The PDK used here is IHP SG13G2 with a modified .lib file: the timing, capacitance and power values were changed, while the .lef, .gds and wire RC files are unchanged. All results below are for the modified .lib, and differ from what the original PDK gives.

--- config.mk ---
export PLATFORM = ihp-sg13g2
export DESIGN_NAME = selection_credit
export DESIGN_NICKNAME = d
export VERILOG_FILES = /design/src/rtl/selection_credit.sv
export SDC_FILE = /design/constraint.sdc
export NUM_CORES = 1
export LEC_CHECK = 0
export ABC_AREA = 1
export BUFFER_PORTS_ARGS = -buffer_cell sg13g2_buf_1
export CORE_MARGIN = 24
export CORE_UTILIZATION = 40
export CTS_BUF_LIST = sg13g2_buf_4
export CTS_CLUSTER_SIZE = 4
export DETAILED_ROUTE_END_ITERATION = 10
export LIB_FILES = /design/modified/sg13g2_stdcell_typ_1p20V_25C.lib
export PLACE_DENSITY_LB_ADDON = 0.05
export RECOVER_POWER = 100
export SLEW_MARGIN = 20
export SYNTH_ARGS = -nofsm -noshare
export SYNTH_HDL_FRONTEND = slang
export SYNTH_SLANG_ARGS = --single-unit
--- constraint.sdc ---
create_clock -name clk -period 1.8 [get_ports clk]
set_input_delay 0.09 -clock clk [delete_from_list [all_inputs] [get_ports clk]]
set_output_delay 0.09 -clock clk [all_outputs]
set_load 0.02 [all_outputs]
--- src/rtl/selection_credit.sv ---
// Credit-aware output selection between the odd-even routing stage and the switch allocator.
// Each input port runs its own IDLE/REQUEST/ACTIVE FSM and holds its chosen output until the tail flit leaves.
module selection_credit #(
    parameter int N        = 5,
    parameter int M        = 3,
    parameter int CREDIT_W = 3
) (
    input  logic                          clk,
    input  logic                          reset,
    input  logic [0:N-1]                  i_select_neighbor,
    input  logic [0:N-1][0:M-1][1:0]      i_avail_directions,
    input  logic [0:N-1][CREDIT_W-1:0]    i_credits,
    input  logic [0:N-1]                  i_sa_grant,
    input  logic [0:N-1]                  i_tail_sent,
    output logic [0:N-1][0:N-1]           o_sa_request,
    output logic [0:N-1][2:0]             o_out_port,
    output logic [0:N-1]                  o_busy,
    output logic [0:N-1]                  o_route_error
);

    localparam int SLOTS = M - 1;

    typedef enum logic [1:0] {IDLE, REQUEST, ACTIVE} state_t;
    typedef logic [0:SLOTS-1][1:0] cand_t;

    state_t                   state_q [N];
    cand_t                    cand_q  [N];
    logic [1:0]               cnt_q   [N];
    logic [0:N-1][0:N-1]      req_q;
    logic [0:N-1][2:0]        outPort_q;
    logic [0:N-1]             busy_q;
    logic [0:N-1]             err_q;

    cand_t                    newCand_d [N];
    logic [2:0]               newPort_d [N];
    logic [2:0]               rePort_d  [N];
    logic                     listOk    [N];
    logic                     reselect  [N];

    // Direction code d drives output port d+1; strict '>' keeps ties on the lowest slot.
    function automatic logic [2:0] pickPort(input cand_t cand, input logic [1:0] cnt,
                                            input logic [0:N-1][CREDIT_W-1:0] cred);
        logic [2:0] best;
        logic [2:0] p;
        best = {1'b0, cand[0]} + 3'd1;
        for (int s = 1; s < SLOTS; s++) begin
            p = {1'b0, cand[s]} + 3'd1;
            if (s < int'(cnt) && cred[p] > cred[best]) begin
                best = p;
            end
        end
        return best;
    endfunction

    function automatic logic anyLive(input cand_t cand, input logic [1:0] cnt,
                                     input logic [0:N-1][CREDIT_W-1:0] cred);
        logic       live;
        logic [2:0] p;
        live = 1'b0;
        for (int s = 0; s < SLOTS; s++) begin
            p = {1'b0, cand[s]} + 3'd1;
            if (s < int'(cnt) && cred[p] != '0) begin
                live = 1'b1;
            end
        end
        return live;
    endfunction

    function automatic logic [0:N-1] oneHot(input logic [2:0] port);
        logic [0:N-1] v;
        v       = '0;
        v[port] = 1'b1;
        return v;
    endfunction

    always_comb begin
        for (int i = 0; i < N; i++) begin
            newCand_d[i] = '0;
            for (int s = 0; s < SLOTS; s++) begin
                if (s < int'(i_avail_directions[i][M-1])) begin
                    newCand_d[i][s] = i_avail_directions[i][s];
                end
            end
            listOk[i]    = (i_avail_directions[i][M-1] != 2'd0) &&
                           (int'(i_avail_directions[i][M-1]) <= SLOTS);
            newPort_d[i] = pickPort(newCand_d[i], i_avail_directions[i][M-1], i_credits);
            rePort_d[i]  = pickPort(cand_q[i], cnt_q[i], i_credits);
            // A stalled pending port only moves if some captured alternative actually has room.
            reselect[i]  = (i_credits[outPort_q[i]] == '0) &&
                           anyLive(cand_q[i], cnt_q[i], i_credits);
        end
    end

    always_ff @(posedge clk) begin
        if (reset) begin
            for (int i = 0; i < N; i++) begin
                state_q[i]   <= IDLE;
                cand_q[i]    <= '0;
                cnt_q[i]     <= '0;
                req_q[i]     <= '0;
                outPort_q[i] <= '0;
                busy_q[i]    <= 1'b0;
                err_q[i]     <= 1'b0;
            end
        end else begin
            for (int i = 0; i < N; i++) begin
                err_q[i] <= 1'b0;
                case (state_q[i])
                    IDLE: begin
                        if (i_select_neighbor[i]) begin
                            if (listOk[i]) begin
                                cand_q[i]    <= newCand_d[i];
                                cnt_q[i]     <= i_avail_directions[i][M-1];
                                outPort_q[i] <= newPort_d[i];
                                req_q[i]     <= oneHot(newPort_d[i]);
                                busy_q[i]    <= 1'b1;
                                state_q[i]   <= REQUEST;
                            end else begin
                                err_q[i] <= 1'b1;
                            end
                        end
                    end
                    REQUEST: begin
                        if (i_sa_grant[i]) begin
                            req_q[i] <= '0;
                            if (i_tail_sent[i]) begin
                                outPort_q[i] <= '0;
                                busy_q[i]    <= 1'b0;
                                state_q[i]   <= IDLE;
                            end else begin
                                state_q[i] <= ACTIVE;
                            end
                        end else if (reselect[i]) begin
                            outPort_q[i] <= rePort_d[i];
                            req_q[i]     <= oneHot(rePort_d[i]);
                        end
                    end
                    ACTIVE: begin
                        if (i_tail_sent[i]) begin
                            outPort_q[i] <= '0;
                            busy_q[i]    <= 1'b0;
                            state_q[i]   <= IDLE;
                        end
                    end
                    default: begin
                        req_q[i]     <= '0;
                        outPort_q[i] <= '0;
                        busy_q[i]    <= 1'b0;
                        state_q[i]   <= IDLE;
                    end
                endcase
            end
        end
    end

    assign o_sa_request  = req_q;
    assign o_out_port    = outPort_q;
    assign o_busy        = busy_q;
    assign o_route_error = err_q;

endmodule

--- ihp-sg13g2_excerpts/config.mk ---
# From ihp-sg13g2/config.mk (excerpt)
# A value set with ?= is a default, which the design's own settings replace.
export DONT_USE_CELLS += \
sg13g2_lgcp_1 \
sg13g2_sighold \
sg13g2_slgcp_1 \
sg13g2_dfrbp_2
export MIN_ROUTING_LAYER    ?= Metal2
export MAX_ROUTING_LAYER    ?= Metal5
--- ihp-sg13g2_excerpts/tech.lef ---
# From ihp-sg13g2/lef/sg13g2_tech.lef (excerpt)
LAYER Metal2
  TYPE ROUTING ;
  DIRECTION VERTICAL ;
  PITCH 0.48 ;
  WIDTH 0.20 ;
END Metal2
LAYER Metal3
  TYPE ROUTING ;
  DIRECTION HORIZONTAL ;
  PITCH 0.42 ;
  WIDTH 0.20 ;
END Metal3
LAYER Metal4
  TYPE ROUTING ;
  DIRECTION VERTICAL ;
  PITCH 0.48 ;
  WIDTH 0.20 ;
END Metal4
LAYER Metal5
  TYPE ROUTING ;
  DIRECTION HORIZONTAL ;
  PITCH 0.42 ;
  WIDTH 0.20 ;
END Metal5
# From ihp-sg13g2/lef/sg13g2_stdcell.lef (excerpt)
SITE CoreSite
  CLASS CORE ;
  SIZE 0.48 BY 3.78 ;
END CoreSite
--- ihp-sg13g2_excerpts/setRC.tcl ---
# From ihp-sg13g2/setRC.tcl (excerpt)
# kohm/um and pF/um, for estimates until the routed wires are extracted.
set_layer_rc -layer Metal2 -resistance 2.53519E-03 -capacitance 1.69121E-04
set_layer_rc -layer Metal3 -resistance 1.54329E-03 -capacitance 1.82832E-04
set_layer_rc -layer Metal4 -resistance 6.31424E-04 -capacitance 1.66454E-04
set_layer_rc -layer Metal5 -resistance 6.84051E-04 -capacitance 8.57431E-05
set_wire_rc -signal -resistance 2.07259E-03 -capacitance 1.73072E-04
set_wire_rc -clock -resistance 2.48603E-03 -capacitance 1.44812E-04
--- ihp-sg13g2_excerpts/modified/cells.lib ---
/* modified .lib (not the original values) */
/* Excerpt of the modified library that the flow read. It holds, for a selection of cell families,
   the type with the most total area after synthesis (run 1). It also covers part of the worst setup
   path after synthesis (run 1). Some of that path's arcs have their delay table, with only the
   index points near the path's slews and loads. Further tables are examples, with their first few
   index points only. Other cells, attributes and tables are omitted. */
/* /design/modified/sg13g2_stdcell_typ_1p20V_25C.lib (modified) */
library (sg13g2_stdcell_typ_1p20V_25C) {
  delay_model : table_lookup;
  capacitive_load_unit (1,pf);
  leakage_power_unit : "1pW";
  time_unit : "1ns";
  voltage_unit : "1V";
  nom_voltage : 1.2;
  power_lut_template (POWER_7x7ds1) {
    variable_1 : input_transition_time;
    variable_2 : total_output_net_capacitance;
  }
  lu_table_template (TIMING_DELAY_7x7ds1) {
    variable_1 : input_net_transition;
    variable_2 : total_output_net_capacitance;
  }
  power_lut_template (passive_POWER_7x1ds1) {
    variable_1 : input_transition_time;
  }
  cell (sg13g2_a21oi_1) {
    area : 9.072;
    cell_leakage_power : 106.464;
    pin (Y) {
      direction : "output";
      function : "!((A1*A2)+B1)";
      timing () {
        related_pin : "A2";
        timing_sense : negative_unate;
        timing_type : combinational;
        cell_fall (TIMING_DELAY_7x7ds1) {
          index_1 ("0.0186, 0.0966");
          index_2 ("0.001, 0.0234");
          values ( \
            "0.0533462, 0.168656", \
            "0.0884807, 0.214211" \
          );
        }
      }
      internal_power () {
        related_pin : "B1";
        rise_power (POWER_7x7ds1) {
          index_1 ("0.0186, 0.0966, 0.174");
          index_2 ("0.001, 0.0234, 0.039");
          values ( \
            "0.00268983, 0.00322651, 0.003177", \
            "0.00261853, 0.00292801, 0.00298562", \
            "0.00280324, 0.0028362, 0.00290756" \
          );
        }
      }
    }
    pin (A1) {
      direction : "input";
      capacitance : 0.00370712;
    }
    pin (A2) {
      direction : "input";
      capacitance : 0.00375087;
    }
    pin (B1) {
      direction : "input";
      capacitance : 0.0035403;
    }
  }
  cell (sg13g2_and3_1) {
    area : 12.7008;
    cell_leakage_power : 237.592;
    pin (X) {
      direction : "output";
      function : "(A*B*C)";
      timing () {
        related_pin : "A";
        timing_sense : positive_unate;
        timing_type : combinational;
        cell_rise (TIMING_DELAY_7x7ds1) {
          index_1 ("0.0186, 0.0966, 0.174");
          index_2 ("0.001, 0.0234");
          values ( \
            "0.0854054, 0.157233", \
            "0.115615, 0.187927", \
            "0.137607, 0.211377" \
          );
        }
      }
    }
    pin (A) {
      direction : "input";
      capacitance : 0.00327108;
    }
    pin (B) {
      direction : "input";
      capacitance : 0.00324359;
    }
    pin (C) {
      direction : "input";
      capacitance : 0.003254;
    }
  }
  cell (sg13g2_buf_1) {
    area : 7.2576;
    cell_leakage_power : 180.92;
    pin (X) {
      direction : "output";
      function : "A";
      timing () {
        related_pin : "A";
        timing_sense : positive_unate;
        timing_type : combinational;
        cell_rise (TIMING_DELAY_7x7ds1) {
          index_1 ("0.0186, 0.0966");
          index_2 ("0.001, 0.0234, 0.039");
          values ( \
            "0.0477129, 0.110702, 0.152535", \
            "0.0796553, 0.143259, 0.18516" \
          );
        }
      }
    }
    pin (A) {
      direction : "input";
      capacitance : 0.00239919;
    }
  }
  cell (sg13g2_dfrbpq_1) {
    area : 48.9888;
    cell_leakage_power : 536.042;
    pin (Q) {
      direction : "output";
      function : "IQ";
      timing () {
        related_pin : "CLK";
        timing_sense : non_unate;
        timing_type : rising_edge;
        cell_rise (TIMING_DELAY_7x7ds1) {
          index_1 ("0.0186, 0.0966");
          index_2 ("0.001, 0.0234");
          values ( \
            "0.187574, 0.265867", \
            "0.23266, 0.311642" \
          );
        }
      }
    }
    pin (CLK) {
      direction : "input";
      capacitance : 0.00279738;
      internal_power () {
        rise_power (passive_POWER_7x1ds1) {
          index_1 ("0.0186, 0.0966");
          values ( \
            "0.0170121, 0.0164172" \
          );
        }
      }
    }
    pin (D) {
      direction : "input";
      capacitance : 0.00143382;
    }
    pin (RESET_B) {
      direction : "input";
      capacitance : 0.00513753;
    }
    ff (IQ,IQN) {
      clear : "RESET_B'";
      clocked_on : "CLK";
      next_state : "D";
    }
  }
  cell (sg13g2_inv_1) {
    area : 5.4432;
    cell_leakage_power : 107.735;
    pin (Y) {
      direction : "output";
      function : "!(A)";
    }
    pin (A) {
      direction : "input";
      capacitance : 0.00298215;
    }
  }
  cell (sg13g2_inv_2) {
    area : 7.2576;
    pin (Y) {
      direction : "output";
      function : "!(A)";
      timing () {
        related_pin : "A";
        timing_sense : negative_unate;
        timing_type : combinational;
        cell_fall (TIMING_DELAY_7x7ds1) {
          index_1 ("0.0966, 0.174, 0.3294");
          index_2 ("0.001, 0.0468");
          values ( \
            "0.0530381, 0.181736", \
            "0.0665914, 0.234344", \
            "0.0835958, 0.312908" \
          );
        }
      }
    }
    pin (A) {
      direction : "input";
      capacitance : 0.00590188;
    }
  }
  cell (sg13g2_mux2_1) {
    area : 18.144;
    cell_leakage_power : 216.778;
    pin (X) {
      direction : "output";
      function : "(!S*A0)+(S*A1)";
      timing () {
        related_pin : "A0";
        timing_sense : positive_unate;
        timing_type : combinational;
        cell_rise (TIMING_DELAY_7x7ds1) {
          index_1 ("0.0186, 0.0966");
          index_2 ("0.001, 0.0234");
          values ( \
            "0.068431, 0.1296", \
            "0.0991918, 0.160649" \
          );
        }
      }
    }
    pin (A0) {
      direction : "input";
      capacitance : 0.00297519;
    }
    pin (A1) {
      direction : "input";
      capacitance : 0.00308653;
    }
    pin (S) {
      direction : "input";
      capacitance : 0.00540383;
    }
  }
  cell (sg13g2_nand2_1) {
    area : 7.2576;
    cell_leakage_power : 87.7452;
    pin (Y) {
      direction : "output";
      function : "!(A*B)";
    }
    pin (A) {
      direction : "input";
      capacitance : 0.00375171;
    }
    pin (B) {
      direction : "input";
      capacitance : 0.00387156;
    }
  }
  cell (sg13g2_nand3b_1) {
    area : 12.7008;
    pin (Y) {
      direction : "output";
      function : "!(!A_N*B*C)";
      timing () {
        related_pin : "C";
        timing_sense : negative_unate;
        timing_type : combinational;
        cell_rise (TIMING_DELAY_7x7ds1) {
          index_1 ("0.0966, 0.174");
          index_2 ("0.001, 0.0234, 0.039");
          values ( \
            "0.0925691, 0.208372, 0.274622", \
            "0.118973, 0.261459, 0.33414" \
          );
        }
      }
    }
    pin (A_N) {
      direction : "input";
      capacitance : 0.00288933;
    }
    pin (B) {
      direction : "input";
      capacitance : 0.00386502;
    }
    pin (C) {
      direction : "input";
      capacitance : 0.00388679;
    }
  }
  cell (sg13g2_nor2_1) {
    area : 7.2576;
    cell_leakage_power : 138.482;
    pin (Y) {
      direction : "output";
      function : "!(A+B)";
      timing () {
        related_pin : "A";
        timing_sense : negative_unate;
        timing_type : combinational;
        cell_fall (TIMING_DELAY_7x7ds1) {
          index_1 ("0.0186, 0.0966, 0.174");
          index_2 ("0.001, 0.0234, 0.039");
          values ( \
            "0.0362117, 0.11039, 0.16021", \
            "0.0740688, 0.177476, 0.231011", \
            "0.0957786, 0.228449, 0.290953" \
          );
        }
      }
    }
    pin (A) {
      direction : "input";
      capacitance : 0.00325353;
    }
    pin (B) {
      direction : "input";
      capacitance : 0.00312339;
    }
  }
  cell (sg13g2_nor2_2) {
    area : 10.8864;
    pin (Y) {
      direction : "output";
      function : "!(A+B)";
      timing () {
        related_pin : "B";
        timing_sense : negative_unate;
        timing_type : combinational;
        cell_fall (TIMING_DELAY_7x7ds1) {
          index_1 ("0.0186, 0.0966, 0.174");
          index_2 ("0.001, 0.0234");
          values ( \
            "0.0284502, 0.068559", \
            "0.055632, 0.125352", \
            "0.0699578, 0.162524" \
          );
        }
      }
    }
    pin (A) {
      direction : "input";
      capacitance : 0.00620955;
    }
    pin (B) {
      direction : "input";
      capacitance : 0.00599662;
    }
  }
  cell (sg13g2_o21ai_1) {
    area : 9.072;
    cell_leakage_power : 173.497;
    pin (Y) {
      direction : "output";
      function : "!((A1+A2)*B1)";
      timing () {
        related_pin : "A2";
        timing_sense : negative_unate;
        timing_type : combinational;
        cell_rise (TIMING_DELAY_7x7ds1) {
          index_1 ("0.0186, 0.0966");
          index_2 ("0.001, 0.0234");
          values ( \
            "0.0742744, 0.274782", \
            "0.11163, 0.32003" \
          );
        }
      }
      internal_power () {
        related_pin : "B1";
        rise_power (POWER_7x7ds1) {
          index_1 ("0.0186, 0.0966, 0.174");
          index_2 ("0.001, 0.0234, 0.039");
          values ( \
            "0.00245112, 0.00319442, 0.00318338", \
            "0.00222914, 0.00285281, 0.00290921", \
            "0.00244375, 0.00264344, 0.0028408" \
          );
        }
      }
    }
    pin (A1) {
      direction : "input";
      capacitance : 0.00337155;
    }
    pin (A2) {
      direction : "input";
      capacitance : 0.0033406;
    }
    pin (B1) {
      direction : "input";
      capacitance : 0.00320963;
    }
  }
  cell (sg13g2_or2_1) {
    area : 9.072;
    cell_leakage_power : 116.044;
    pin (X) {
      direction : "output";
      function : "(A+B)";
      timing () {
        related_pin : "A";
        timing_sense : positive_unate;
        timing_type : combinational;
        cell_rise (TIMING_DELAY_7x7ds1) {
          index_1 ("0.0186, 0.0966, 0.174");
          index_2 ("0.001, 0.0234");
          values ( \
            "0.0529847, 0.115001", \
            "0.0879186, 0.150426", \
            "0.110447, 0.173772" \
          );
        }
      }
    }
    pin (A) {
      direction : "input";
      capacitance : 0.00237;
    }
    pin (B) {
      direction : "input";
      capacitance : 0.00220524;
    }
  }
  cell (sg13g2_tiehi) {
    area : 7.2576;
    cell_leakage_power : 83.6152;
    pin (L_HI) {
      direction : "output";
      function : "1";
    }
  }
  cell (sg13g2_xor2_1) {
    area : 14.5152;
    cell_leakage_power : 306.796;
    pin (X) {
      direction : "output";
      function : "(A^B)";
      timing () {
        related_pin : "A";
        timing_sense : non_unate;
        timing_type : combinational;
        cell_rise (TIMING_DELAY_7x7ds1) {
          index_1 ("0.0186, 0.0966, 0.174");
          index_2 ("0.001, 0.0234, 0.039");
          values ( \
            "0.0622498, 0.202107, 0.297895", \
            "0.09258, 0.237193, 0.333293", \
            "0.111141, 0.266728, 0.363632" \
          );
        }
      }
    }
    pin (A) {
      direction : "input";
      capacitance : 0.00827319;
    }
    pin (B) {
      direction : "input";
      capacitance : 0.00739528;
    }
  }
}
# results with the modified .lib
Word level (Yosys, flattened, before mapping)
Memory sizes are Yosys's and may differ from the RTL's.
Cells that the tools add are included.
{ "classes": {"add_sub_neg": 20, "n_mux": 352, "n_bitwise": 85, "n_lt_le_gt_ge": 80, "eq_ne": 30, "reduce_logical": 90} }
{ "op_table": {"columns": ["cell", "count"], "rows": [
  ["two-way mux 3 bit", 85],
  ["binary-select mux 3 bit (select 3 bit)", 25],
  ["two-way mux 1 bit", 152],
  [">= comparator 4 bit (second input constant)", 35],
  ["NOT 3 -> 4 bit", 35],
  ["two-way mux 5 bit", 20],
  ["two-way mux 2 bit", 40],
  ["case mux 5 bit (3 select lines)", 5],
  ["adder 2 x 1 -> 3 bit (second input constant)", 20],
  ["case mux 3 bit (3 select lines)", 5],
  ["logical AND 1 bit", 40],
  ["< comparator 1 x 2 -> 1 bit (first input constant)", 20],
  ["< comparator 4 x 1 -> 1 bit (second input constant)", 10],
  ["bitwise OR 1 bit", 35],
  ["demux 1 bit (select 3 bit)", 10],
  ["greater-than comparator 3 bit", 10],
  ["!= test 2 bit (second input constant)", 15],
  ["AND reduction 3 bit", 10],
  ["nonzero test 3 bit", 10],
  ["OR reduction 3 bit", 10],
  ["two-way mux 4 bit", 5],
  ["AND reduction 4 bit", 5],
  ["zero test 3 bit", 5],
  ["!= test 3 bit (second input constant)", 5],
  ["7 further kinds", 45]
]} }
{ "totals": {"ramBits": 40, "output_inout_bits": 50, "memories": 3, "regBits": 50, "inputBits": 62} }
{ "mem_list": {"columns": ["name", "words", "width", "rd", "rd_clocked_by_memory_dff", "write_ports", "line", "source"], "rows": [
  ["cand_q", 5, 4, 5, 0, 5, "27", "cand_t cand_q [N];"],
  ["cnt_q", 5, 2, 5, 0, 5, "28", "logic [1:0] cnt_q [N];"],
  ["state_q", 5, 2, 5, 0, 5, "26", "state_t state_q [N];"]
]} }

Logic depth before layout (Yosys ltp)
Gate-level depths: netlist (run 1).
{ "logic_depth": {"depth_word": 18, "ltp_mapped": 15} }

Worst setup path after synthesis (run 1)
OpenSTA, ideal clock, no wires.
{ "synth_timing": {"path_kind": "flip-flop to flip-flop", "start": "memory cand_q[0][2] in the netlist's numbering", "end": "register req_q (netlist bit o_sa_request[21])", "arrival_ns": 1.788, "stages_incl_launch_ff": 14, "path_buffers": 0, "period_less_slack_ns": 1.941, "path_slack_ns": -0.141, "required_time_ns": 1.646, "path_cell_list": "dfrbpq_1 inv_2 nor2_2 inv_2 o21ai_1 o21ai_1 nand3b_1 nor2_1 nor2_1 nor2_2 nor2_2 inv_4 a21oi_1 a21oi_1"} }
{ "synth_rtl": {"columns": ["element", "line", "source"], "rows": [
  ["start, declared", "27", null],
  ["end signal, assigned by index", "115", "req_q[i] <= oneHot(newPort_d[i]);"],
  ["end signal, assigned by index", "135", "req_q[i] <= oneHot(rePort_d[i]);"],
  ["end, declared", "29", "logic [0:N-1][0:N-1] req_q;"]
]} }

The excerpt's cells in the synthesized netlist (run 1)
{ "synth_cell_usage": {"columns": ["cell_type", "count", "total_area_um2"], "rows": [
  ["dfrbpq_1", 85, 4164.0],
  ["o21ai_1", 211, 1914.2],
  ["a21oi_1", 152, 1378.9],
  ["nor2_1", 171, 1241.0],
  ["nand2_1", 170, 1233.8],
  ["inv_1", 135, 734.8],
  ["nor2_2", 36, 391.9],
  ["and3_1", 28, 355.6],
  ["or2_1", 30, 272.2],
  ["inv_2", 31, 225.0],
  ["buf_1", 30, 217.7],
  ["mux2_1", 7, 127.0],
  ["nand3b_1", 8, 101.6],
  ["xor2_1", 6, 87.1],
  ["tiehi", 1, 7.3],
  ["types not in the excerpt (23)", 241, 2584.1],
  ["total", 1342, 15036.3]
]} }

Worst setup path after synthesis (run 1), arc by arc
OpenSTA, ideal clock, no wires.
{ "synth_launch": {"path_kind": "flip-flop to flip-flop", "launch_clk_at_ns": 0.0000} }
{ "synth_arcs": {"columns": ["cell_type", "arc", "edge_in_out", "input_slew_ns", "load_pF", "cell_delay_ns", "t_out_ns"], "rows": [
  ["dfrbpq_1", "CLK to Q", "rise to rise", 0.0000, 0.0211, 0.2469, 0.2469],
  ["inv_2", "A to Y", "rise to fall", 0.1131, 0.0228, 0.1212, 0.3680],
  ["nor2_2", "A to Y", "fall to rise", 0.0875, 0.0174, 0.1637, 0.5318],
  ["inv_2", "A to Y", "rise to fall", 0.1354, 0.0155, 0.1068, 0.6386],
  ["o21ai_1", "A2 to Y", "fall to rise", 0.0762, 0.0035, 0.1252, 0.7638],
  ["o21ai_1", "A2 to Y", "rise to fall", 0.1021, 0.0106, 0.1389, 0.9026],
  ["nand3b_1", "C to Y", "fall to rise", 0.1092, 0.0032, 0.1088, 1.0114],
  ["nor2_1", "A to Y", "rise to fall", 0.0770, 0.0030, 0.0733, 1.0848],
  ["nor2_1", "B to Y", "fall to rise", 0.0460, 0.0062, 0.1079, 1.1927],
  ["nor2_2", "B to Y", "rise to fall", 0.1082, 0.0181, 0.1138, 1.3065],
  ["nor2_2", "B to Y", "fall to rise", 0.0967, 0.0298, 0.2195, 1.5260],
  ["inv_4", "A to Y", "rise to fall", 0.2080, 0.0104, 0.0842, 1.6102],
  ["a21oi_1", "B1 to Y", "fall to rise", 0.0637, 0.0038, 0.0943, 1.7045],
  ["a21oi_1", "A2 to Y", "rise to fall", 0.0801, 0.0014, 0.0835, 1.7880]
]} }
{ "synth_capture": {"arrival_ns": 1.7880, "required_time_ns": 1.6465, "path_slack_ns": -0.1415} }

# results with the modified .lib
==> results of run 1 <==
synthesized netlist by cell type, drive strengths merged:
cell,instances,area [um^2]
a21o,3,38.1
nand2b,12,109
tiehi,1,7.26
or3,4,50.8
nand2,176,1300
and3,28,356
dfrbpq,85,4160
nand4,6,65.3
nor4,7,87.1
and2,38,347
mux2,7,127
buf,59,602
nand3,31,281
nor2,207,1630
nand3b,8,102
a21oi,161,1510
or2,30,272
xor2,6,87.1
inv,175,1060
nor2b,4,36.3
dlygate4sd2,1,14.5
o21ai,211,1910
and4,2,29.0
tielo,1,7.26
nor3,42,439
a22oi,37,401
stage by stage:
| step | worst slack [ns] | hold WS (ns) |
|---|---|---|
| after floorplan | -0.0664 | 0.168 |
| final | -0.222 | 0.0322 |
| after global placement | -0.292 | 0.312 |
| after CTS | -0.148 | 0.00633 |
| after global routing | -0.354 | 0.0289 |
| after detailed placement | -0.312 | 0.315 |
worst max-delay path, stage by stage (launching register included):
cell	delay [ns]
dfrbpq_1	0.27
inv_2	0.08
nor2_2	0.15
buf_1	0.10
buf_1	0.06
buf_1	0.07
buf_1	0.07
buf_1	0.06
buf_1	0.07
buf_1	0.06
buf_1	0.07
buf_1	0.07
buf_1	0.07
buf_1	0.07
buf_1	0.08
nor2_2	0.04
or2_1	0.11
buf_1	0.08
a21oi_2	0.09
a21oi_2	0.10
a21oi_2	0.09
layout make-up:
class	count	area [um^2]	share of cell area
clock inverters	11	59.9	0.00272
multi-input cells	1020	9680	0.440
repair buffers	725	6030	0.274
flip-flops and latches	85	4200	0.191
clock buffers	17	247	0.0112
tie cells	90	653	0.0297
inverters	175	1140	0.0520
per-layer routing:
metal / vias to the layer above / wire length, um / track usage
Metal1: 5976 / - / -
Metal2: 5106 / 23600 / 0.257
Metal3: 411 / 20700 / 0.167
Metal4: 7 / 3190 / 0.00737
Metal5: - / 67 / 0.000356
repair_timing:
action | in CTS | in global routing
hold endpoints to repair | 2 | 0
cloned | 0 | 0
setup buffers | 87 | 37
resized for setup | 112 | 71
hold buffers | 2 | 0
pin swaps | 86 | 70
endpoints found under the setup margin | 65 | 65
report_power, final:
part | switching (uW) | internal [uW] | total (uW)
logic | 2400 | 2470 | 4880
registers | 203 | 4790 | 4990
clock network | 538 | 509 | 1050
path summary, 6_finish.rpt:
check	from	end	slack, ns	cells past startpoint
hold reg to reg	o_busy[0]$_SDFFE_PP0P_	o_busy[0]$_SDFFE_PP0P_	0.38	2
setup reg to reg	cand_q[0][6]$_SDFFCE_PN0P_	o_sa_request[18]$_SDFFE_PP0P_	-0.22	20
hold / removal	i_select_neighbor[3]	o_route_error[3]$_SDFF_PP0_	0.03	3
setup / recovery	cand_q[0][6]$_SDFFCE_PN0P_	o_sa_request[18]$_SDFFE_PP0P_	-0.22	20
sequential cells by signal, indices dropped and copies added (netlist names):
signal         flops
o_busy             5
o_route_error      5
cand_q            20
cnt_q             10
o_out_port        15
o_sa_request      20
state_q           10
logic make-up after synthesis:
group	Yosys count
compound gates	412
xor+xnor	6
buf+inv	235
flops	85
mux	7
other cells	2
simple gates	595
==> results.sh, run 1 <==
export IMPL_grt_total_usage=0.105
export IMPL_total_power_uw=10900
export IMPL_synth_xor_area_frac=0.00579
export IMPL_cts_inserted_buffers=17
export IMPL_critPathLaunchType="register"
export IMPL_viasPerCell=5.42
export IMPL_cts_tree="done"
export IMPL_yosysSeqAreaShare=0.277
export IMPL_drv_slew=0
export IMPL_coreArea_um2=36600
export IMPL_placed_cell_area_um2=20000
export IMPL_area_delta_synth_final_pct=46.4
export IMPL_io_pins=112
export IMPL_tightest_slew_ns=0.279
export IMPL_min_period_over_period=1.12
export IMPL_final_area_um2=22000
export IMPL_slew_headroom=0.889
export IMPL_violations="fanout limit, setup timing"
export IMPL_rsz0062_at_grt="true"
export IMPL_drcViolationCount=0
export IMPL_critical_path_class="reg -> reg"
export IMPL_fmax_ghz=0.494
export IMPL_clockRootBuffer="buf_4"
export IMPL_dr_pass1_iters=4
export IMPL_setup_viol=56
export IMPL_grt_overflow_total=0
export IMPL_clock_sinks=85
export IMPL_crit_path_end_kind="register"
export IMPL_fill_cells=2212
export IMPL_start_util=0.411
export IMPL_synth_comb_area_leader="simple AND/OR/NAND/NOR gates"
export IMPL_antenna_left=0
export IMPL_layout_common_cells="buf_1, o21ai_1, nand2_1, nor2_1, inv_1"
export IMPL_synth_area_per_cell_um2=11.2
export IMPL_synth_seq_cells=85
export IMPL_cellPowerDensity_nw_per_um2=496
export IMPL_clkLatencyLatePin_ns=0.31
export IMPL_cts_htree_levels=4
export IMPL_drv_fanout=1
export IMPL_fin_nets=2176
export IMPL_vias=11500
export IMPL_fp_dieH_um=242
export IMPL_yosys_area_share_simple=0.340
export IMPL_yosysWarnings=1
export IMPL_fin_skew_ns=0.0220
export IMPL_setup_tns_ns=-6.23
export IMPL_grt_max_degree=17
export IMPL_hold_violations=0
export IMPL_wire_per_inst_um=22.4
export IMPL_ir_drop_mv=15.8
export IMPL_final_cell_count_no_fill=2123
export IMPL_drive_gt1_frac=0.188
export IMPL_insertedDiodeCount=0
export IMPL_clock_path_buffers=2
export IMPL_p_leak_uw=1.44
export IMPL_status="complete, but fails checks"
export IMPL_grt_pass1_vias=11200
export IMPL_period_needed_ns=2.02
export IMPL_rows=50
export IMPL_place_gp_congestion=0.534
export IMPL_layout_commonest_cell="buf_1"
export IMPL_hpwlAfterDp_mm=38.0
export IMPL_dieArea_um2=58500
export IMPL_setup_ws_ns=-0.222
export IMPL_clk_pin_slew_ns=0.07
export IMPL_drt_wl_total_mm=47.6
export IMPL_synth_cell_area_um2=15000
export IMPL_dpl_cell_count=1975
export IMPL_synth_compound_area_frac=0.257
export IMPL_max_cap_violations=0
export IMPL_final_util=0.602
export IMPL_die_w_um=242
export IMPL_netlist_instances=1342
export IMPL_synth_cell_type_count=38
export IMPL_taps=0
export IMPL_hp_class="in -> reg"
export IMPL_arrival_ns=2.17
export IMPL_synth_mux_area_frac=0.00845
export IMPL_worstPathRequired_ns=1.95
export IMPL_grt_pass1_wl_mm=71.8
export IMPL_port_buffers=106
export IMPL_drt_iter0_drc=680
export IMPL_antenna_found_initial=0
export IMPL_worst_path_max_fanout=3
No activity file was read; power rests on OpenSTA's default activity.
==> run 2, diff against run 1 <==
==> constraint.sdc (replaced) <==
create_clock -name clk -period 2.5 [get_ports clk]
set_input_delay 0.125 -clock clk [delete_from_list [all_inputs] [get_ports clk]]
set_output_delay 0.125 -clock clk [all_outputs]
set_load 0.02 [all_outputs]
# results with the modified .lib
==> run 2 against run 1 <==
Against the previous run: the run ends with fanout limit unresolved; final cell count decreased by 24%; setup slack improved by 0.45 ns; sequential power decreased by 28%; clock power decreased by 28%; count of clock-buffer cells in the layout unchanged; largest cell class unchanged.
==> results.sh, run 2 (synthesis results as in run 1) <==
export IMPL_dieArea_um2=58500
export IMPL_fin_skew_ns=0.0156
export IMPL_cts_inserted_buffers=17
export IMPL_pwr_share_comb=0.348
export IMPL_grt_pass1_wl_mm=64.2
export IMPL_cts_tree="done"
export IMPL_antenna_found_initial=0
export IMPL_taps=0
export IMPL_wl_metal3_mm=20.2
export IMPL_area_delta_synth_final_pct=13.6
export IMPL_die_w_um=242
export IMPL_place_gp_congestion=0.522
export IMPL_hold_buffers=0
export IMPL_insertedDiodeCount=0
export IMPL_grt_max_degree=17
export IMPL_violations="fanout limit"
export IMPL_critical_path_class="reg -> reg"
export IMPL_layout_commonest_cell="buf_1"
export IMPL_rows=50
export IMPL_p_leak_uw=1.78
export IMPL_slew_headroom=0.807
export IMPL_clock_sinks=85
export IMPL_tightest_slew_ns=0.484
export IMPL_wl_metal2_mm=20.7
export IMPL_hpwlAfterDp_mm=35.2
export IMPL_io_pins=112
export IMPL_clk_pin_slew_ns=0.05
export IMPL_critPathLaunchType="register"
export IMPL_fp_dieH_um=242
export IMPL_coreArea_um2=36600
export IMPL_worst_path_max_fanout=6
export IMPL_switching_share=0.290
export IMPL_grt_pass1_vias=9413
export IMPL_port_buffers=106
export IMPL_cts_htree_levels=4
export IMPL_drcViolationCount=0
export IMPL_ir_drop_mv=21.9
export IMPL_vias=9651
export IMPL_seqPwrFrac=0.539
export IMPL_min_period_over_period=0.911
export IMPL_post_place_ws_ns=0.147
export IMPL_crit_path_end_kind="register"
export IMPL_setup_ws_ns=0.223
export IMPL_reg2reg_depth=12
export IMPL_final_util=0.467
export IMPL_p_sw_uw=1940
export IMPL_drt_wl_total_mm=42.6
export IMPL_grt_total_usage=0.0960
export IMPL_dr_pass1_iters=4
export IMPL_rsz0062_at_grt="false"
export IMPL_wire_per_inst_um=26.3
export IMPL_path_cells="inv_1, nand2_1, nor2_1, o21ai_1, nor2_1, nand2_1, a21oi_2, nand2_1, o21ai_1, inv_1, a21oi_1, a21oi_1"
export IMPL_r2r_start="cand_q[0][8]$_SDFFCE_PN0P_"
export IMPL_worstHoldStart="i_tail_sent[4]"
export IMPL_drt_iter0_drc=560
export IMPL_drv_slew=0
export IMPL_cpMostUsedCell="nand2_1"
export IMPL_hp_class="in -> reg"
export IMPL_hold_violations=0
export IMPL_fmax_ghz=0.439
export IMPL_antenna_left=0
export IMPL_p_int_uw=4740
export IMPL_drv_fanout=1
export IMPL_clkLatencyLatePin_ns=0.31
export IMPL_critPathMaxStageDelay_ns=0.26
export IMPL_layout_common_cells="buf_1, o21ai_1, nor2_1, nand2_1, a21oi_1"
export IMPL_clkPwrFrac=0.113
export IMPL_period_needed_ns=2.28
export IMPL_setup_viol=0
export IMPL_clockRootBuffer="buf_4"
export IMPL_status="complete, but fails checks"
export IMPL_arrival_ns=2.43
export IMPL_clock_path_buffers=2
export IMPL_cellPowerDensity_nw_per_um2=391
export IMPL_crit_slowest_cell="dfrbpq_1"
export IMPL_hold_depth=2
export IMPL_start_util=0.411
export IMPL_route_metal4_wl_mm=1.75
export IMPL_fin_nets=1677
export IMPL_viasPerCell=5.94
export IMPL_drive_gt1_frac=0.0788
export IMPL_worstPathRequired_ns=2.65
export IMPL_critPathLaunch="cand_q[0][8]$_SDFFCE_PN0P_"
export IMPL_max_cap_violations=0
export IMPL_setup_tns_ns=0
export IMPL_grt_overflow_total=0
run 2: cell types whose count changed in the layout (fill, tap and decap cells not counted), moves of 41 or more:
cell and change:
nor2_2 -43, a21oi_2 -41, nor2_1 +43, a21oi_1 +41, buf_1 -383, buf_2 -81
run 2: what timing repair did:
item                                    4_1_cts  5_1_grt
resized for setup                             0        2
hold endpoints to repair                      0        0
endpoints found under the setup margin        0        4
setup buffers                                 0        2
run 2: final timing paths:
path	end	slack [ns]
max	o_sa_request[12]$_SDFFE_PP0P_	0.22
min	state_q[4][1]$_DFFE_PP_	0.04
max reg2reg	o_sa_request[12]$_SDFFE_PP0P_	0.22
min reg2reg	o_busy[0]$_SDFFE_PP0P_	0.38
run 2: area by class of cell:
type	instances	area, um^2
clock inverter	11	59.9
tie	90	653
timing repair buffer	226	1720
fill	2411	19500
clock buffer	17	247
multi-input combinational	1020	9170
sequential	85	4160
inverter	175	1060
run 2: power groups by stage:
stage / clock, uW / combinational, uW / sequential, uW
floorplan: 0 / 1610 / 3680
CTS: 780 / 2320 / 3600
global placement: 0 / 2310 / 3650
finish: 758 / 2330 / 3600
detailed placement: 0 / 2310 / 3650
global route: 831 / 2570 / 3630
run 2: through the flow:
stage                     power (uW)  hold WS, ns  area (um^2)  std cells
after floorplan                 5290        0.203        15700       1430
after CTS                       6700      0.00678        17100       1622
after global placement          5960        0.348        16800       1594
final                           6680       0.0390        17100       1624
after global routing            7030      0.00120        17100       1624
after detailed placement        5960        0.344        16800       1594
run 2: worst max-delay path: cells and delay by family (launching register included):
family / cells / cell delay (ns)
buffers and inverters: 2 / 0.33
and+or+nand+nor: 5 / 0.79
DFF: 1 / 0.26
AOI/OAI and AO/OA: 5 / 0.74
run 2: per-layer routing:
layer	vias to the layer above	track usage	part of all wire
Metal5	-	0	0.00030
Metal2	4430	0.227	0.49
Metal3	246	0.163	0.47
Metal4	2	0.000298	0.041
Metal1	4973	-	-
==> run 3, diff against run 2 <==
--- a/config.mk
+++ b/config.mk
@@ -6,14 +6,13 @@
 export NUM_CORES = 1
 export LEC_CHECK = 0
 export ABC_AREA = 1
-export BUFFER_PORTS_ARGS = -buffer_cell sg13g2_buf_1
 export CORE_MARGIN = 24
 export CORE_UTILIZATION = 40
 export CTS_BUF_LIST = sg13g2_buf_4
 export CTS_CLUSTER_SIZE = 4
 export DETAILED_ROUTE_END_ITERATION = 10
+export DONT_BUFFER_PORTS = 1
 export LIB_FILES = /design/modified/sg13g2_stdcell_typ_1p20V_25C.lib
-export PLACE_DENSITY_LB_ADDON = 0.05
 export RECOVER_POWER = 100
 export SLEW_MARGIN = 20
 export SYNTH_ARGS = -nofsm -noshare
# results with the modified .lib
==> run 3 against run 2 <==
Against the previous run: the flow still finishes with violations (fanout limit); non-clock buffer count shrank 139; utilization shrank 2.4 points; count of clock-buffer cells in the layout is the same; global-route usage shrank 0.38 points; total power shrank 3.6%; final cell count shrank 8.6%; combinational power shrank 15%; final area shrank 5.1%; critical path depth shrank 1; worst hold slack lost 0.0071 ns; setup slack lost 0.015 ns; critical path type unchanged; critical endpoint is now cand_q[0][9]$_SDFFCE_PN0P_; largest power group unchanged.
==> results.sh, run 3 (synthesis results as in run 1) <==
export IMPL_status="complete, but fails checks"
export IMPL_violations="fanout limit"
export IMPL_switching_share=0.279
export IMPL_grt_overflow_total=0
export IMPL_cts_tree="done"
export IMPL_seqPwrFrac=0.578
export IMPL_min_period_over_period=0.917
export IMPL_critical_path_class="reg -> reg"
export IMPL_drv_fanout=1
export IMPL_wire_per_inst_um=27.7
export IMPL_fin_skew_ns=0.0129
export IMPL_area_delta_synth_final_pct=7.75
export IMPL_grt_total_usage=0.0922
export IMPL_setup_viol=0
export IMPL_drt_wl_total_mm=41.1
export IMPL_tightest_slew_ns=0.460
export IMPL_crit_slowest_cell="nor4_1"
export IMPL_drive_gt1_frac=0.0842
export IMPL_route_metal4_wl_mm=2.28
export IMPL_drv_slew=0
export IMPL_critPathMaxStageDelay_ns=0.30
export IMPL_dieArea_um2=58500
export IMPL_cpMostUsedCell="inv_1"
export IMPL_insertedDiodeCount=0
export IMPL_hold_violations=0
export IMPL_cts_htree_levels=4
export IMPL_critPathLaunch="state_q[0][1]$_SDFFCE_PP0P_"
export IMPL_clockRootBuffer="buf_4"
export IMPL_arrival_ns=2.42
export IMPL_hp_class="in -> reg"
export IMPL_ir_drop_mv=5.56
export IMPL_rr_endpoint="cand_q[0][9]$_SDFFCE_PN0P_"
export IMPL_hpwlAfterDp_mm=31.8
export IMPL_taps=0
export IMPL_fp_dieH_um=242
export IMPL_clk_pin_slew_ns=0.05
export IMPL_drt_iter0_drc=556
export IMPL_crit_path_end_kind="register"
export IMPL_fmax_ghz=0.436
export IMPL_worstPathRequired_ns=2.63
export IMPL_port_buffers=0
export IMPL_fin_nets=1538
export IMPL_setup_ws_ns=0.208
export IMPL_p_leak_uw=1.87
export IMPL_slew_headroom=0.817
export IMPL_cts_inserted_buffers=17
export IMPL_p_sw_uw=1800
export IMPL_antenna_left=0
export IMPL_clock_sinks=85
export IMPL_r2r_setup_slack_ns=0.21
export IMPL_start_util=0.411
export IMPL_clkLatencyLatePin_ns=0.30
export IMPL_reg2reg_depth=11
export IMPL_antenna_found_initial=0
export IMPL_layout_common_cells="o21ai_1, nor2_1, nand2_1, a21oi_1, inv_1"
export IMPL_post_place_ws_ns=0.173
export IMPL_grt_pass1_vias=8938
export IMPL_worstHoldStart="i_select_neighbor[1]"
export IMPL_p_int_uw=4640
export IMPL_io_pins=112
export IMPL_viasPerCell=6.27
export IMPL_worst_path_max_fanout=5
export IMPL_place_gp_congestion=0.518
export IMPL_coreArea_um2=36600
export IMPL_path_cells="nor2_2, inv_1, nor4_1, inv_1, nand2_1, a21oi_1, nand2_2, buf_1, buf_2, nand3_1, o21ai_1"
export IMPL_period_needed_ns=2.29
export IMPL_cellPowerDensity_nw_per_um2=398
export IMPL_vias=9304
export IMPL_worstHoldEndpoint="o_route_error[1]$_SDFF_PP0_"
export IMPL_grt_max_degree=17
export IMPL_hold_depth=2
export IMPL_grt_pass1_wl_mm=61.4
export IMPL_wl_metal2_mm=18.7
export IMPL_dr_pass1_iters=5
export IMPL_final_area_um2=16200
export IMPL_r2r_start="state_q[0][1]$_SDFFCE_PP0P_"
export IMPL_placed_cell_area_um2=15500
export IMPL_drcViolationCount=0
export IMPL_clkPwrFrac=0.114
export IMPL_pwr_share_comb=0.308
export IMPL_wl_metal3_mm=19.8
export IMPL_layout_commonest_cell="o21ai_1"
export IMPL_critPathLaunchType="register"
export IMPL_die_w_um=242
export IMPL_max_cap_violations=0
export IMPL_clock_path_buffers=2
export IMPL_rows=50
-- run 3: routing by layer --
metal   vias to the layer above  share of wire  track usage
Metal1                     4689              -            -
Metal3                      329           0.48        0.162
Metal2                     4267           0.46        0.208
Metal5                        -         0.0063      0.00119
Metal4                       19          0.055      0.00142
-- run 3: worst max-delay path by stage --
stage,to,slack (ns),depth (start not counted)
2_1_floorplan,o_sa_request[21]$_SDFFE_PP0P_,0.56,13
6_report,cand_q[0][9]$_SDFFCE_PN0P_,0.21,11
4_1_cts,o_sa_request[21]$_SDFFE_PP0P_,0.15,13
5_1_grt,o_sa_request[22]$_SDFFE_PP0P_,-0.01,13
3_3_place_gp,o_sa_request[21]$_SDFFE_PP0P_,0.24,13
3_5_place_dp,o_sa_request[21]$_SDFFE_PP0P_,0.17,13
-- run 3: cell type report --
class | instances | area (um^2)
repair buffers | 87 | 835
fillers | 2384 | 20400
flip-flops and latches | 85 | 4160
clock inverters | 11 | 59.9
inverters | 175 | 1060
multi-input cells | 1020 | 9180
clock buffers | 17 | 247
tie cells | 90 | 653
-- run 3: stage by stage --
| stage | hold WS (ns) | power (uW) | setup TNS [ns] | util | cells |
|---|---|---|---|---|---|
| 3_3_place_gp | 0.215 | 5630 | 0 | 0.423 | 1423 |
| 4_1_cts | 0.0110 | 6400 | 0 | 0.440 | 1470 |
| 5_1_grt | 0.0109 | 6750 | -0.0155 | 0.443 | 1485 |
| 3_5_place_dp | 0.215 | 5660 | 0 | 0.423 | 1423 |
| 6_report | 0.0319 | 6440 | 0 | 0.443 | 1485 |
| 2_1_floorplan | 0.203 | 5290 | 0 | - | 1430 |
-- run 3: power by group through the flow --
stage | clock network [uW] | logic, uW | registers [uW]
after global placement | 0 | 1860 | 3770
after floorplan | 0 | 1610 | 3680
after global routing | 804 | 2190 | 3760
after detailed placement | 0 | 1880 | 3780
final | 735 | 1980 | 3720
after CTS | 746 | 1920 | 3730
-- run 3: critical path: cells and delay by family, from the launching register on --
family / cells / cell delay (ns)
AOI/OAI and AO/OA: 2 / 0.25
buffers and inverters: 4 / 0.71
and+or+nand+nor: 5 / 0.89
DFF: 1 / 0.27
-- run 3: repair_timing --
| item | 4_1_cts | 5_1_grt |
|---|---|---|
| hold buffers | 19 | 1 |
| hold endpoints to repair | 22 | 1 |
| setup buffers | 0 | 14 |
| resized for setup | 0 | 3 |
| setup endpoints to repair | 0 | 13 |
